File: src/rtl/mem_block_copier.sv
// Block-copy DMA engine: streams a byte range from src to dst one beat per cycle
// through a synchronous-read port and a byte-masked write port.
module mem_block_copier #(
  parameter  int NUM_BYTES  = 2097152,
  parameter  int DATA_WIDTH = 64,
  localparam int ADDR_WIDTH = $clog2(NUM_BYTES),
  localparam int MASK_WIDTH = DATA_WIDTH / 8
) (
  input  logic                  clk,
  input  logic                  rst_n,
  input  logic                  cmd_valid,
  output logic                  cmd_ready,
  input  logic [ADDR_WIDTH-1:0] cmd_src,
  input  logic [ADDR_WIDTH-1:0] cmd_dst,
  input  logic [ADDR_WIDTH:0]   cmd_len,
  output logic                  busy,
  output logic                  done,
  output logic                  err,
  output logic [ADDR_WIDTH-1:0] rd_addr,
  input  logic [DATA_WIDTH-1:0] rd_data,
  output logic [ADDR_WIDTH-1:0] wr_addr,
  output logic [DATA_WIDTH-1:0] wr_data,
  output logic [MASK_WIDTH-1:0] wr_mask,
  output logic                  wr_en
);

  localparam int LEN_W  = ADDR_WIDTH + 1;
  localparam int OFF_W  = $clog2(MASK_WIDTH);
  localparam int BEAT_W = LEN_W - OFF_W;
  localparam logic [ADDR_WIDTH-1:0] STRIDE = ADDR_WIDTH'(MASK_WIDTH);

  typedef enum logic [2:0] {IDLE, RUN, DRAIN, FIN, REJ} state_t;

  state_t                state;
  logic [BEAT_W-1:0]     rd_left;
  logic [ADDR_WIDTH-1:0] wr_ptr;
  logic [MASK_WIDTH-1:0] last_mask;

  logic                  misaligned;
  logic                  too_long;
  logic [LEN_W-1:0]      len_m1;
  logic [MASK_WIDTH-1:0] tail_mask;

  assign misaligned = (cmd_src[OFF_W-1:0] != '0) || (cmd_dst[OFF_W-1:0] != '0);
  assign too_long   = cmd_len > LEN_W'(NUM_BYTES);
  assign len_m1     = cmd_len - LEN_W'(1);
  assign tail_mask  = (cmd_len[OFF_W-1:0] == '0) ? '1 :
                      MASK_WIDTH'((32'd1 << cmd_len[OFF_W-1:0]) - 32'd1);

  // Write data is the read beat returned this cycle, forced to zero outside write cycles.
  assign wr_data = wr_en ? rd_data : '0;

  always_ff @(posedge clk or negedge rst_n) begin
    if (!rst_n) begin
      state     <= IDLE;
      cmd_ready <= 1'b1;
      busy      <= 1'b0;
      done      <= 1'b0;
      err       <= 1'b0;
      rd_addr   <= '0;
      wr_addr   <= '0;
      wr_mask   <= '0;
      wr_en     <= 1'b0;
      rd_left   <= '0;
      wr_ptr    <= '0;
      last_mask <= '0;
    end else begin
      unique case (state)
        IDLE: begin
          if (cmd_valid) begin
            cmd_ready <= 1'b0;
            if (misaligned || too_long) begin
              state <= REJ;
              err   <= 1'b1;
            end else if (cmd_len == '0) begin
              state <= FIN;
              done  <= 1'b1;
              busy  <= 1'b1;
            end else begin
              state     <= RUN;
              busy      <= 1'b1;
              rd_addr   <= cmd_src;
              wr_ptr    <= cmd_dst;
              rd_left   <= BEAT_W'(len_m1 >> OFF_W);
              last_mask <= tail_mask;
            end
          end
        end
        // Each RUN cycle issues one read and schedules the write of the beat read last cycle.
        RUN: begin
          wr_en   <= 1'b1;
          wr_addr <= wr_ptr;
          wr_ptr  <= wr_ptr + STRIDE;
          if (rd_left == '0) begin
            wr_mask <= last_mask;
            state   <= DRAIN;
          end else begin
            wr_mask <= '1;
            rd_addr <= rd_addr + STRIDE;
            rd_left <= rd_left - BEAT_W'(1);
          end
        end
        DRAIN: begin
          wr_en   <= 1'b0;
          wr_addr <= '0;
          wr_mask <= '0;
          done    <= 1'b1;
          state   <= FIN;
        end
        FIN: begin
          done      <= 1'b0;
          busy      <= 1'b0;
          cmd_ready <= 1'b1;
          state     <= IDLE;
        end
        REJ: begin
          err       <= 1'b0;
          cmd_ready <= 1'b1;
          state     <= IDLE;
        end
        default: state <= IDLE;
      endcase
    end
  end

endmodule

File: config.mk
export PLATFORM = ihp-sg13g2
export DESIGN_NAME = mem_block_copier
export DESIGN_NICKNAME = d
export VERILOG_FILES = /design/src/rtl/mem_block_copier.sv
export SDC_FILE = /design/constraint.sdc
export NUM_CORES = 1
export LEC_CHECK = 0
export BUFFER_PORTS_ARGS = -buffer_cell sg13g2_buf_4
export CAP_MARGIN = 25
export CORE_ASPECT_RATIO = 0.8
export CORE_MARGIN = 18
export CORE_UTILIZATION = 50
export CTS_CLUSTER_DIAMETER = 120
export DETAILED_ROUTE_END_ITERATION = 8
export GPL_TIMING_DRIVEN = 0
export PLACE_DENSITY = 0.8
export SLEW_MARGIN = 40
export SYNTH_ARGS = -nofsm -noshare
export SYNTH_HDL_FRONTEND = slang
export SYNTH_SLANG_ARGS = --single-unit
File: constraint.sdc
create_clock -name clk -period 2.3 [get_ports clk]
set_input_delay 0.46 -clock clk [delete_from_list [all_inputs] [get_ports clk]]
set_output_delay 0.46 -clock clk [all_outputs]
set_load 0.005 [all_outputs]
---- Word-level counts from Yosys, hierarchy flattened ----
Index checks and enable logic that the tools add are counted.
word-level totals
  flip-flop bits (word level) ............. 106
  input bits .............................. 131
  output and inout port bits .............. 119
  logic and storage cells ................. 92
cells by class
  add/subtract/negate cells ............... 5
  magnitude comparators ................... 1
  equal/unequal tests ..................... 11
  shift operators ......................... 1
  mux-type cells .......................... 37
  bitwise gates (word level) .............. 2
  reductions and logical operators ........ 23
operators by type and width
  operator                 number
  $mux W21                 7
  $pmux W21 S2             3
  $mux W19                 4
  $mux W64                 1
  $add A21 B4 Y21 const B  2
  $pmux W19 S2             1
  $gt A22 B22 Y1 const B   1
  $logic_not A22 Y1        1
  $sub A22 B1 Y22 const B  1
  $logic_not A19 Y1        1
  $sub A19 B1 Y19 const B  1
  $mux W8                  2
  $pmux W8 S2              1
  $ne A2 B2 Y1 const B     7
  $reduce_and A4 Y1        3
  $reduce_bool A2 Y1       5
  $mux W3                  3
  $pmux W3 S3              1
  $reduce_bool A3 Y1       3
  $mux W1                  8
  $pmux W1 S2              4
  $shl A1 B3 Y8 const A    1
  $sub A8 B1 Y8 const B    1
  $eq A3 B2 Y1 const B     2
  other kinds (11)         16

---- Longest topological paths before layout ----
Gate-level depths: netlist (run 1).
  word-level depth ........................ 6
  mapped depth ............................ 11

---- Worst setup path after synthesis (run 1) ----
Ideal clock, no wire load.
  path type ............................... input-to-reg
  start point ............................. input cmd_len[2]
  end point ............................... register wr_ptr[12]
  arrival ................................. 1.724 ns
  data required time ...................... 2.162 ns
  path slack .............................. 0.438 ns
  stages .................................. 9
  path through ............................ buf_16 -> nor4_2 -> nand3_1 -> buf_4 -> o21ai_1 -> buf_8 -> and4_2 -> nor2_2 -> a221oi_1
on the way
  word-level cells in the longest chain between the ends .. 4
  elaborated cells between the ends (all ways) .. 6
  classes of those cells .................. order compare (1); eq/ne (2); reduce/logical (3)
ends and longest elaborated chain
  item                             RTL line  text
  start: declaration               15        input logic [ADDR_WIDTH:0] cmd_len,
  $gt A22 B22 Y1                   45        assign too_long = cmd_len > LEN_W'(NUM_BYTES);
  $logic_or A1 B1 Y1               72        if (misaligned || too_long) begin
  $ne A2 B2 Y1 (no line)           -
  $reduce_and A4 Y1 (no line) (*)  -
  end signal: assignment           83        wr_ptr <= cmd_dst;
  end signal: assignment           93        wr_ptr <= wr_ptr + STRIDE;
  end: declaration                 36        logic [ADDR_WIDTH-1:0] wr_ptr;
Mark *: on every way between the ends. The rest lies on a longest branch, timed or not.
A chain may end at the register's enable or synchronous reset.

---- Worst setup path after layout (run 1) ----
  start point ............................. input cmd_len[6]
  end point ............................... register last_mask[1]
on the way
  word-level cells in the longest chain between the ends .. 4
  elaborated cells between the ends (all ways) .. 6
  classes of those cells .................. order compare (1); bitwise (2); reduce/logical (3)
ends and longest elaborated chain
  item                             RTL line  text
  $gt A22 B22 Y1                   45
  $logic_or A1 B1 Y1               72
  $not A1 Y1 (no line)             -
  $reduce_and A4 Y1 (no line) (*)  -
  end signal: assignment           85        last_mask <= tail_mask;
  end: declaration                 37        logic [MASK_WIDTH-1:0] last_mask;
Marked as above.

==> key figures, run 1 <==
Cells and area
  – Most common cell after layout, fill and taps aside: buf_4
  – Most frequent cells in the layout: buf_4, dfrbpq_1, buf_1, and2_1, o21ai_1
  – Fin util: between 70% and 80%
  – # fillers: roughly 1,000
  – Final #Nets: between 1,000 and 1,500
  – Area grow syn2layout: 42.9%
  – Share of cells above drive strength 1: 28.0%
  – Antenna diodes: 0

Power and ir drop
  – Sequential power share: 56.2%
  – Maximum VDD drop: between 6 and 7 mV
  – Sw Share: between 10% and 20%
  – Switching power: 927 uW
  – Pwr dens: about 310 nW/um2
  – Combinational power share: around 12%
  – Clk pwr share: 31.5%
  – Internal Power: slightly above 4 mW
  – Leakage power figure: 521 nW

Worst setup path
  – Worst EP arrival: approximately 2.4 ns
  – Crit start category: input port
  – Largest stage delay, worst path: 0.20 ns
  – Critical path's slowest cell: o21ai_1
  – Critical path class: in2reg
  – Worst setup EP type: register
  – Peak fanout along the critical path: 8
  – Crit path required time: roughly 2.5 ns
  – Top cell by count, worst path: buf_2
  – Crit-path cells: buf_4 > nor4_2 > nand3_1 > buf_2 > buf_4 > buf_2 > o21ai_1 > buf_8 > buf_2 > nand4_1 > buf_4 > buf_2 > buf_8 > buf_2 > a21o_1

STA
  – Achievable Freq: approximately 0.45 GHz
  – Fin worst setup slack: around 0.066 ns
  – Pins over their fanout limit: 1
  – Fin Clk Skew: slightly above 0.006 ns
  – Worst-Margin Slew: 0.361 ns
  – Final min period: approximately 2.2 ns
  – Relative slew slack: about 86%
  – Final Hold Fails: 0
  – Slew Limit Fails: 0
  – Setup Viol. Count Final: 0
  – Fin crit share: around 97%

Drt
  – Avg Vias per Cell: around 6.2
  – Post-Route WL: 35,400 um
  – Post-detailed-route count of antenna-violating nets: 0
  – Initial DRC count: 470
  – Routed len/inst: around 32 um
  – # DRC: 0
  – First-pass detailed-route iteration total: 4
  – Via Count: between 6,000 and 7,000

CTS
  – H-tree depth: 4
  – Clock root cell: buf_8
  – Clk Latency, worst-skew pair: approximately 0.3 ns
  – Num CTS Buffers: 17
  – CTS tree: done
  – Clock sinks: 106
  – Maximum clock insertion buffer count: 2
  – CTS clock-pin slew for the worst setup and hold paths: approximately 0.03 ns

Placement
  – Post-DP HPWL: between 20,000 and 30,000 um
  – Place WS: -0.675 ns
  – I/O Buffers: about 250
  – Gp weighted congestion: a little under 0.6

Global routing
  – Congestion Overflow GR: 0
  – GRT Overall Usage: 13.3%
  – First-pass GRT wire length: about 52,000 um
  – Initial antenna violation count: 0
  – Vias in the first global route: 6,943
  – Largest net degree at the start of global routing: 17

Die
  – Core area: between 20,000 and 25,000 um2
  – Starting Density: 51.4%
  – Chip width: between 200 and 250 um
  – Die area: 35,300 um2
  – Die Y-Extent: about 170 um
  – # IOs: 250
  – Floorplan row count: 35
  – Tapcell Cnt: 0

Synth
  – Cells after Synth: 761
  – Ys Warns: 1
  – Post-synthesis cell area: roughly 11,000 um2
  – Syn_nets: about 900
  – Ranking of synthesized cells by area: dfrbpq_1, and2_1, a22oi_1
  – Mean Syn Cell Area: 15.1 um2
  – Area fraction of the dominant cell type after synthesis: approximately 45%
  – Netlist cell types: 35
  – Share of the yosys chip area belonging to registers: approximately 45%
  – FF+latch count, synth: 106
  – Yosys top cell by area: dfrbpq_1

Min path
  – Hold Crit Class: reg2reg

Job
  – Max-cap check violation count: 0

Status
  – Status: complete, but fails checks
  – Violated checks: max-fanout violations
[power by group through the flow]
stage	logic (mW)	clock network [mW]	registers [mW]
after floorplan	0.241	0	2.84
final	0.624	1.60	2.85
after global routing	0.682	1.67	2.87
after CTS	0.623	1.60	2.85
after global placement	0.587	0	2.87
after detailed placement	0.617	0	2.87
[routing by layer]
| layer | wire length (um) | global-route usage, % | share of wire [%] | vias up |
|---|---|---|---|---|
| Metal1 | - | - | - | 3431 |
| Metal2 | 16200 | 30.3 | 46 | 3194 |
| Metal3 | 17900 | 23.2 | 51 | 217 |
| Metal4 | 1140 | 0.401 | 3.2 | 8 |
| Metal5 | 130 | 0.149 | 0.37 | - |
[final timing paths]
kind                                       startpoint                  endpoint  slack, ns  cells past startpoint
worst max register to register   state[2]$_DFFE_PN0P_    wr_mask[6]$_DFFE_PN0P_       0.16                     14
worst min-delay path            wr_ptr[1]$_DFFE_PN0P_     wr_ptr[1]$_DFFE_PN0P_       0.27                      1
worst min register to register  wr_ptr[1]$_DFFE_PN0P_     wr_ptr[1]$_DFFE_PN0P_       0.27                      1
max in group asynchronous                       rst_n    wr_addr[0]$_DFFE_PN0P_       1.12                      5
min in group asynchronous                       rst_n      state[2]$_DFFE_PN0P_       0.59                      2
worst max-delay path                       cmd_len[6]  last_mask[1]$_DFFE_PN0P_       0.07                     15
[sequential cells by signal (all words and copies together) (netlist names)]
signal and count:
err 1, wr_en 1, wr_mask 8, rd_addr 21, busy 1, cmd_ready 1, wr_addr 21, rd_left 19
last_mask 8, state 3, wr_ptr 21, done 1
[layout make-up]
cell class	count	area, um2	area share, %
Multi-Input combinational cell	543	5280	32.2
Sequential cell	106	5190	31.6
Timing Repair Buffer	319	4120	25.1
Buffer	68	798	4.86
Clock buffer	17	749	4.56
Inverter	44	240	1.46
Clock inverter	6	32.7	0.199
[through the flow]
step	TNS [ns]	hold slack (ns)	cell area, um2	std cells	total power, mW
finish	0	0.271	16400	1103	5.07
global route	-0.00212	0.286	16400	1103	5.22
CTS	0	0.273	16300	1098	5.08
detailed placement	-23.86	0.265	15500	1071	3.49
global placement	0	0.262	15000	1006	3.45
floorplan	0	0.246	11500	761	3.08
[cells in the mapped netlist]
cell / number
dfrbpq_1: 106
inv_1: 44
nor2b_1: 7
xor2_1: 4
nor3_1: 33
nor2_1: 46
buf_8: 11
buf_1: 41
nand4_1: 25
and3_1: 9
nand3_1: 43
or4_1: 3
nor4_2: 1
o21ai_1: 65
a21oi_1: 46
nand2b_1: 11
a21o_1: 11
nor4_1: 9
buf_4: 11
a221oi_1: 9
a22oi_1: 56
buf_2: 4
nor2_2: 2
mux2_1: 3
buf_16: 1
and2_1: 87
or3_1: 1
nand2_1: 43
nand2_2: 2
and4_1: 7
nand3b_1: 2
xnor2_1: 11
and4_2: 1
or2_1: 5
or3_2: 1
[worst max-delay path, delay by kind of cell]
family / cells / cell delay [ns]
buf+inv: 10 / 1.11
simple gates: 3 / 0.51
compound gates: 2 / 0.33
[kinds of logic after synthesis]
kind of cell / count (synthesis) / synth area share, %
DFF: 106 / 45.2
buffers and inverters: 112 / 9.04
AOI/OAI and AO/OA: 187 / 16.4
muxes: 3 / 0.474
and+or+nand+nor: 338 / 27.0
xor gates and xnor gates: 15 / 1.90
[what timing repair did]
| action | in CTS | in global routing |
|---|---|---|
| hold buffers | 0 | 0 |
| setup endpoints to repair | 55 | 53 |
| resized for setup | 5 | 9 |
| pin swaps | 4 | 4 |
| setup buffers | 4 | 5 |
| hold endpoints to repair | 0 | 0 |
Power figures use the tool's default switching activity.
==> inputs of run 2 (changes only) <==
ABC_AREA = 1   (was not set)
==> run 2 against run 1 <==
The run still ends with max-fanout violations unresolved. Total power grew 94%. First-iteration DRC count fell by 16%. Worst hold slack improved by 0.0098 ns. Sequential share of layout area down 0.74 points. Count of clock-buffer cells in the layout unchanged. Core utilization rose by 1.1 points. Register-to-register slack about the same. Clock skew increased by 0.0080 ns. Area after synthesis is 1.4% higher. Largest cell class is now sequential cells. Highest routed layer is now Metal4.
==> key figures, run 2 <==
Status
  – Status: complete, but fails checks
  – Violated checks: max-fanout violations

Placement
  – Placed Cells: 1,184 (+11%)
  – I/O Buffers: 249 (+1.6%)
  – Place WS: -0.409 ns (+0.266 ns)
  – Gp weighted congestion: 0.530 (-9.2%)
  – Post-DP HPWL: 28,100 um (-3.9%)

STA
  – Final min period: 2.22 ns (-0.00939 ns)
  – Fin worst setup slack: 0.0750 ns (+0.00939 ns)
  – Setup Viol. Count Final: 0 (unchanged)
  – Smallest hold slack: 0.281 ns (+0.00975 ns)
  – Slew Limit Fails: 0 (unchanged)
  – Relative slew slack: 88.0% (+2.4 points)
  – Final Hold Fails: 0 (unchanged)
  – Fin crit share: 96.7% (-0.41 points)
  – Achievable Freq: 0.449 GHz (+0.42%)
  – Setup TNS: 0 ns (unchanged)
  – RSZ-0062 raised after global routing: true
  – Fin Clk Skew: 0.0141 ns (+0.00799 ns)
  – Worst-Margin Slew: 0.301 ns (-0.0604 ns)
  – Pins over their fanout limit: 1 (unchanged)

Drt
  – Via Count: 6,848 (-0.029%)
  – Post-Route WL: 34,100 um (-3.6%)
  – Initial DRC count: 397 (-16%)
  – Post-detailed-route count of antenna-violating nets: 0 (unchanged)
  – Routed len/inst: 27.5 um (-14%)
  – # DRC: 0 (unchanged)
  – Metal4 routed wirelength: 1170 um (+2.9%)
  – Metal3 Routed Length: 15,500 um (-13%)
  – Post-route Metal2 wirelength: 17,400 um (+7.3%)
  – Avg Vias per Cell: 5.53 (-11%)
  – First-pass detailed-route iteration total: 4 (unchanged)

Synth
  – Ys Warns: 1 (unchanged)
  – Ranking of synthesized cells by area: dfrbpq_1, nand2_1, inv_1
  – Post-synthesis cell area: 11,700 um2 (+1.4%)
  – FF+latch count, synth: 106 (unchanged)
  – Cells after Synth: 880 (+16%)
  – Area fraction of the dominant cell type after synthesis: 44.6% (-0.64 points)
  – Most frequent cell after synthesis: nand2_1
  – Yosys top cell by area: dfrbpq_1
  – Netlist cell types: 31 (-11%)
  – Syn_nets: 1,011 (+13%)
  – Synth top cells by count: nand2_1, inv_1, dfrbpq_1
  – Mean Syn Cell Area: 13.2 um2 (-12%)
  – Share of the yosys chip area belonging to registers: 44.6% (-0.64 points)
  – Synth Flop Type: dfrbpq_1

Cells and area
  – Antenna diodes: 0 (unchanged)
  – # fillers: 1,080 (+8.2%)
  – Largest regs: rd_addr: 21 flops, wr_addr: 21 flops, wr_ptr: 21 flops
  – Final #Nets: 1,365 (+11%)
  – Fin cells: 1,238 (+12%)
  – Most common cell after layout, fill and taps aside: buf_4
  – Area grow syn2layout: 44.3%
  – Most frequent cells in the layout: buf_4, nand2_1, inv_1, dfrbpq_1, buf_1
  – Share of cells above drive strength 1: 28.7% (+0.66 points)

Worst setup path
  – Worst setup EP type: register
  – Peak fanout along the critical path: 8 (unchanged)
  – Worst EP arrival: 2.38 ns (-0.04 ns)
  – Crit path required time: 2.46 ns (-0.02 ns)
  – Crit start category: input port
  – Critical path class: in2reg

Power and ir drop
  – Maximum VDD drop: 9.83 mV (+62%)
  – Leakage power figure: 496 nW (-4.7%)
  – Pwr dens: 585 nW/um2 (+89%)

Global routing
  – Largest net degree at the start of global routing: 17 (unchanged)
  – Congestion Overflow GR: 0 (unchanged)
  – First-pass GRT wire length: 50,000 um (-4.8%)
  – GRT Overall Usage: 12.5% (-0.77 points)
  – Initial antenna violation count: 0 (unchanged)
  – Vias in the first global route: 6,665 (-4.0%)

CTS
  – H-tree depth: 4 (unchanged)
  – CTS tree: done
  – CTS clock-pin slew for the worst setup and hold paths: 0.03 ns (about the same)
  – Clock sinks: 106 (unchanged)
  – Maximum clock insertion buffer count: 2 (unchanged)
  – Post-CTS Hold Buffers: 0 (unchanged)
  – Num CTS Buffers: 17 (unchanged)
  – Clock root cell: buf_8
  – Clk Latency, worst-skew pair: 0.30 ns (about the same)

Die
  – Starting Density: 51.7% (+0.29 points)
  – Tapcell Cnt: 0 (unchanged)
  – Core area: 22,500 um2 (+0.85%)
  – Chip width: 207 um (+0.58%)
  – Floorplan row count: 35 (unchanged)
  – Die area: 35,700 um2 (+1.1%)
  – Die Y-Extent: 173 um (+0.56%)
  – # IOs: 250 (unchanged)

Min path
  – Hold Crit Class: reg2reg

Job
  – Max-cap check violation count: 0 (unchanged)
-- run 2: cell families (layout without fill, tap and decap cells) --
family	count (synthesis)	in the layout	synth area share (%)
compound gates	150	150	12.4
xor+xnor	21	21	2.62
buf+inv	185	543	11.1
flops	106	106	44.6
simple gates	418	418	29.3
-- run 2: final cells by class --
class | instances | area (um2) | share of cell area [%]
clock inverter | 6 | 32.7 | 0.194
timing repair buffer | 335 | 4360 | 25.9
multi-input combinational | 589 | 5180 | 30.8
clock buffer | 17 | 749 | 4.46
sequential | 106 | 5190 | 30.9
buffer | 38 | 475 | 2.83
inverter | 147 | 816 | 4.86
-- run 2: power breakdown --
part / switching, mW / internal [mW] / total (mW)
Sequential: 0.384 / 3.67 / 4.06
Combinational: 2.14 / 2.05 / 4.20
Clock: 0.540 / 1.05 / 1.59
-- run 2: final timing paths --
path / from / end / slack, ns / cells past startpoint
max in group asynchronous: rst_n / wr_ptr[19]$_DFFE_PN0P_ / 0.87 / 5
setup reg to reg: rd_left[1]$_DFFE_PN0P_ / rd_left[10]$_DFFE_PN0P_ / 0.17 / 21
hold / removal: wr_ptr[0]$_DFFE_PN0P_ / wr_ptr[0]$_DFFE_PN0P_ / 0.28 / 2
setup / recovery: cmd_len[1] / rd_addr[8]$_DFFE_PN0P_ / 0.08 / 21
min in group asynchronous: rst_n / wr_mask[7]$_DFFE_PN0P_ / 0.50 / 2
hold reg to reg: wr_ptr[0]$_DFFE_PN0P_ / wr_ptr[0]$_DFFE_PN0P_ / 0.28 / 2
-- run 2: worst max-delay path: stages --
cell      delay (ns)
buf_4           0.07
nor2_2          0.06
nand3_1         0.14
nor2_2          0.13
inv_2           0.05
nor2b_2         0.11
nand4_1         0.20
nor3_2          0.15
nand3_1         0.10
buf_4           0.10
nand2_2         0.04
nand2_2         0.06
nand2_2         0.05
nand2_2         0.07
nor2_2          0.08
buf_8           0.09
nand2b_2        0.05
buf_8           0.10
buf_8           0.08
buf_4           0.09
o21ai_1         0.10
-- run 2: metrics by stage --
step	util (%)	cell area, um2	power (mW)
after floorplan	-	11700	6.11
after global placement	67.7	15300	7.67
after detailed placement	69.5	15700	8.00
after CTS	73.1	16500	9.65
after global routing	74.6	16800	10.4
final	74.6	16800	9.84
-- run 2: routing by layer --
layer	global-route usage [%]	share of wire, %
Metal5	0	0
Metal2	30.6	51
Metal4	0.204	3.4
Metal3	20.5	46
-- run 2: timing repair --
action | in CTS | in global routing
pin swaps | 2 | 16
hold endpoints to repair | 0 | 0
endpoints found under the setup margin | 32 | 68
setup buffers | 2 | 29
resized for setup | 7 | 21
==> inputs of run 3 (changes only) <==
--- a/config.mk
+++ b/config.mk
@@ -16,5 +16,5 @@
 export GPL_TIMING_DRIVEN = 0
 export PLACE_DENSITY = 0.8
-export SLEW_MARGIN = 40
+export SETUP_SLACK_MARGIN = 0.15
 export SYNTH_ARGS = -nofsm -noshare
 export SYNTH_HDL_FRONTEND = slang
==> constraint.sdc (replaced) <==
create_clock -name clk -period 2.3 [get_ports clk]
set_input_delay 0 -clock clk [delete_from_list [all_inputs] [get_ports clk]]
set_output_delay 0 -clock clk [all_outputs]
set_load 0.005 [all_outputs]
==> run 3 against run 2 <==
The run still ends with max-fanout violations unresolved. Setup slack better by 0.039 ns. Final cell count rose by 6.4%. Global-route usage up 0.31 points. Non-clock buffer count up 79. Clock power is essentially flat. Combinational power grew 5.2%. Critical path depth grew 4. Final area up 6.2%. First-iteration DRC count up 23%. Maximum frequency rose by 1.8%. Worst hold slack got worse by 0.27 ns. Clock skew is 0.0014 ns lower. Critical path type is now reg2reg. Critical endpoint is now rd_left[1]$_DFFE_PN0P_. Largest cell class is now non-clock buffers.
==> key figures, run 3 (synthesis gave the netlist of run 2 again) <==
Drt
  – Post-detailed-route count of antenna-violating nets: 0 (unchanged)
  – Via Count: 7,415 (+8.3%)
  – Metal4 routed wirelength: 2140 um (+83%)
  – # DRC: 0 (unchanged)
  – Avg Vias per Cell: 5.63 (+1.8%)
  – Metal3 Routed Length: 16,000 um (+2.7%)
  – Post-Route WL: 36,400 um (+6.6%)
  – Initial DRC count: 490 (+23%)
  – First-pass detailed-route iteration total: 4 (unchanged)
  – Routed len/inst: 27.6 um (+0.25%)
  – Post-route Metal2 wirelength: 18,200 um (+4.7%)

Worst setup path
  – Reg2reg path depth: 25 (+19%)
  – Crit path required time: 2.47 ns (about the same)
  – Crit start category: register
  – Critical path class: reg2reg
  – RR Startpoint: rd_left[0]$_DFFE_PN0P_
  – R2r setup slk: 0.11 ns (-0.06 ns)
  – Peak fanout along the critical path: 5 (-3)
  – Worst EP arrival: 2.36 ns (-0.02 ns)
  – Worst setup EP type: register
  – Critical R2R Capture: rd_left[1]$_DFFE_PN0P_

Cells and area
  – Most frequent cells in the layout: buf_4, nand2_1, inv_1, buf_1, dfrbpq_1
  – Share of cells above drive strength 1: 27.0% (-1.6 points)
  – Most common cell after layout, fill and taps aside: buf_4
  – Fin util: 79.3% (+4.7 points)
  – Final #Nets: 1,444 (+5.8%)
  – Antenna diodes: 0 (unchanged)
  – Largest regs: rd_addr: 21 flops, wr_addr: 21 flops, wr_ptr: 21 flops
  – Area grow syn2layout: 53.4%
  – # fillers: 919 (-15%)

Placement
  – Post-DP HPWL: 28,100 um (unchanged)
  – I/O Buffers: 249 (unchanged)
  – Place WS: 0.00161 ns (+0.410 ns)
  – Gp weighted congestion: 0.530 (unchanged)

STA
  – Slew Limit Fails: 0 (unchanged)
  – Achievable Freq: 0.458 GHz (+1.8%)
  – Relative slew slack: 87.9% (-0.091 points)
  – Worst-Margin Slew: 0.303 ns (+0.00227 ns)
  – Smallest hold slack: 0.00779 ns (-0.273 ns)
  – Final min period: 2.19 ns (-0.0394 ns)
  – Setup Viol. Count Final: 0 (unchanged)
  – Fin worst setup slack: 0.114 ns (+0.0394 ns)
  – Final Hold Fails: 0 (unchanged)
  – Pins over their fanout limit: 1 (unchanged)
  – RSZ-0062 raised after global routing: true
  – Fin Clk Skew: 0.0128 ns (-0.00135 ns)
  – Fin crit share: 95.0% (-1.7 points)

Global routing
  – GRT Overall Usage: 12.9% (+0.31 points)
  – Vias in the first global route: 6,902 (+3.6%)
  – Initial antenna violation count: 0 (unchanged)
  – First-pass GRT wire length: 51,300 um (+2.8%)
  – Congestion Overflow GR: 0 (unchanged)
  – Largest net degree at the start of global routing: 17 (unchanged)

Status
  – Status: complete, but fails checks
  – Violated checks: max-fanout violations

Die
  – Die area: 35,700 um2 (unchanged)
  – Starting Density: 51.7% (unchanged)
  – # IOs: 250 (unchanged)
  – Core area: 22,500 um2 (unchanged)
  – Tapcell Cnt: 0 (unchanged)
  – Chip width: 207 um (unchanged)
  – Die Y-Extent: 173 um (unchanged)
  – Floorplan row count: 35 (unchanged)

CTS
  – Clk Latency, worst-skew pair: 0.30 ns (about the same)
  – CTS tree: done
  – H-tree depth: 4 (unchanged)
  – Maximum clock insertion buffer count: 2 (unchanged)
  – CTS clock-pin slew for the worst setup and hold paths: 0.03 ns (about the same)
  – Num CTS Buffers: 17 (unchanged)
  – Clock root cell: buf_8
  – Clock sinks: 106 (unchanged)

Min path
  – Hold EP: rd_left[14]$_DFFE_PN0P_
  – Hold Crit Class: in2reg
  – Hold depth: 5 (+3)
  – HP Start: cmd_len[17]

Job
  – Max-cap check violation count: 0 (unchanged)

Power and ir drop
  – Maximum VDD drop: 10.9 mV (+11%)
  – Leakage power figure: 468 nW (-5.7%)
  – Pwr dens: 564 nW/um2 (-3.7%)
## run 3: worst max-delay path: stages, from the launching register on
cell and delay [ns]:
dfrbpq_2 0.22, buf_1 0.09, buf_1 0.08, buf_1 0.08, buf_1 0.07, buf_1 0.07, buf_1 0.08, buf_1 0.07
buf_1 0.06, buf_1 0.06, buf_1 0.07, buf_1 0.08, buf_1 0.08, buf_1 0.08, buf_1 0.07, buf_1 0.07
buf_1 0.06, buf_1 0.07, buf_1 0.06, buf_1 0.06, buf_1 0.07, buf_1 0.08, xor2_1 0.11, a22oi_1 0.10
nand2_2 0.07, nand2_2 0.05
## run 3: repair_timing
item,in CTS,in global routing
pin swaps,1,21
setup buffers,1,59
hold buffers,50,0
endpoints found under the hold margin,52,0
gates resized for setup,9,23
setup endpoints to repair,32,50
## run 3: layer usage
metal	vias to the layer above	global-route usage (%)	part of all wire, %
Metal5	-	0	0.18
Metal4	7	0.166	5.9
Metal3	340	20.8	44
Metal2	3372	31.7	50
Metal1	3696	-	-
## run 3: per-stage QoR
step | total power, mW | area [um2] | cells | setup TNS, ns
after floorplan | 6.11 | 11700 | 880 | 0
after CTS | 9.72 | 17300 | 1258 | 0
final | 10.1 | 17900 | 1317 | 0
after detailed placement | 8.00 | 15700 | 1184 | 0
after global placement | 7.67 | 15300 | 1129 | 0
after global routing | 10.6 | 17900 | 1317 | -0.0360
## run 3: cell type report
type	count	area (um2)	share of cell area [%]
multi-input combinational	589	5190	29.1
clock inverter	6	32.7	0.183
clock buffer	17	749	4.19
inverter	147	820	4.59
buffer	38	475	2.66
timing repair buffer	414	5400	30.2
sequential	106	5190	29.1
## run 3: how the worst max path moves through the flow
stage | depth (start not counted) | end | from
final | 25 | rd_left[1]$_DFFE_PN0P_ | rd_left[0]$_DFFE_PN0P_
after global placement | 12 | rd_addr[20]$_DFFE_PN0P_ | rd_addr[3]$_DFFE_PN0P_
after CTS | 12 | rd_addr[20]$_DFFE_PN0P_ | rd_addr[3]$_DFFE_PN0P_
after detailed placement | 20 | rd_addr[16]$_DFFE_PN0P_ | rd_left[0]$_DFFE_PN0P_
after global routing | 25 | rd_left[1]$_DFFE_PN0P_ | rd_left[0]$_DFFE_PN0P_
after floorplan | 20 | rd_left[1]$_DFFE_PN0P_ | rd_left[0]$_DFFE_PN0P_
## run 3: report_power, final
part	total, mW	internal (mW)	switching [mW]
registers	4.06	3.67	0.392
clock network	1.60	1.05	0.547
logic	4.42	2.17	2.25
total	10.1	6.89	3.19
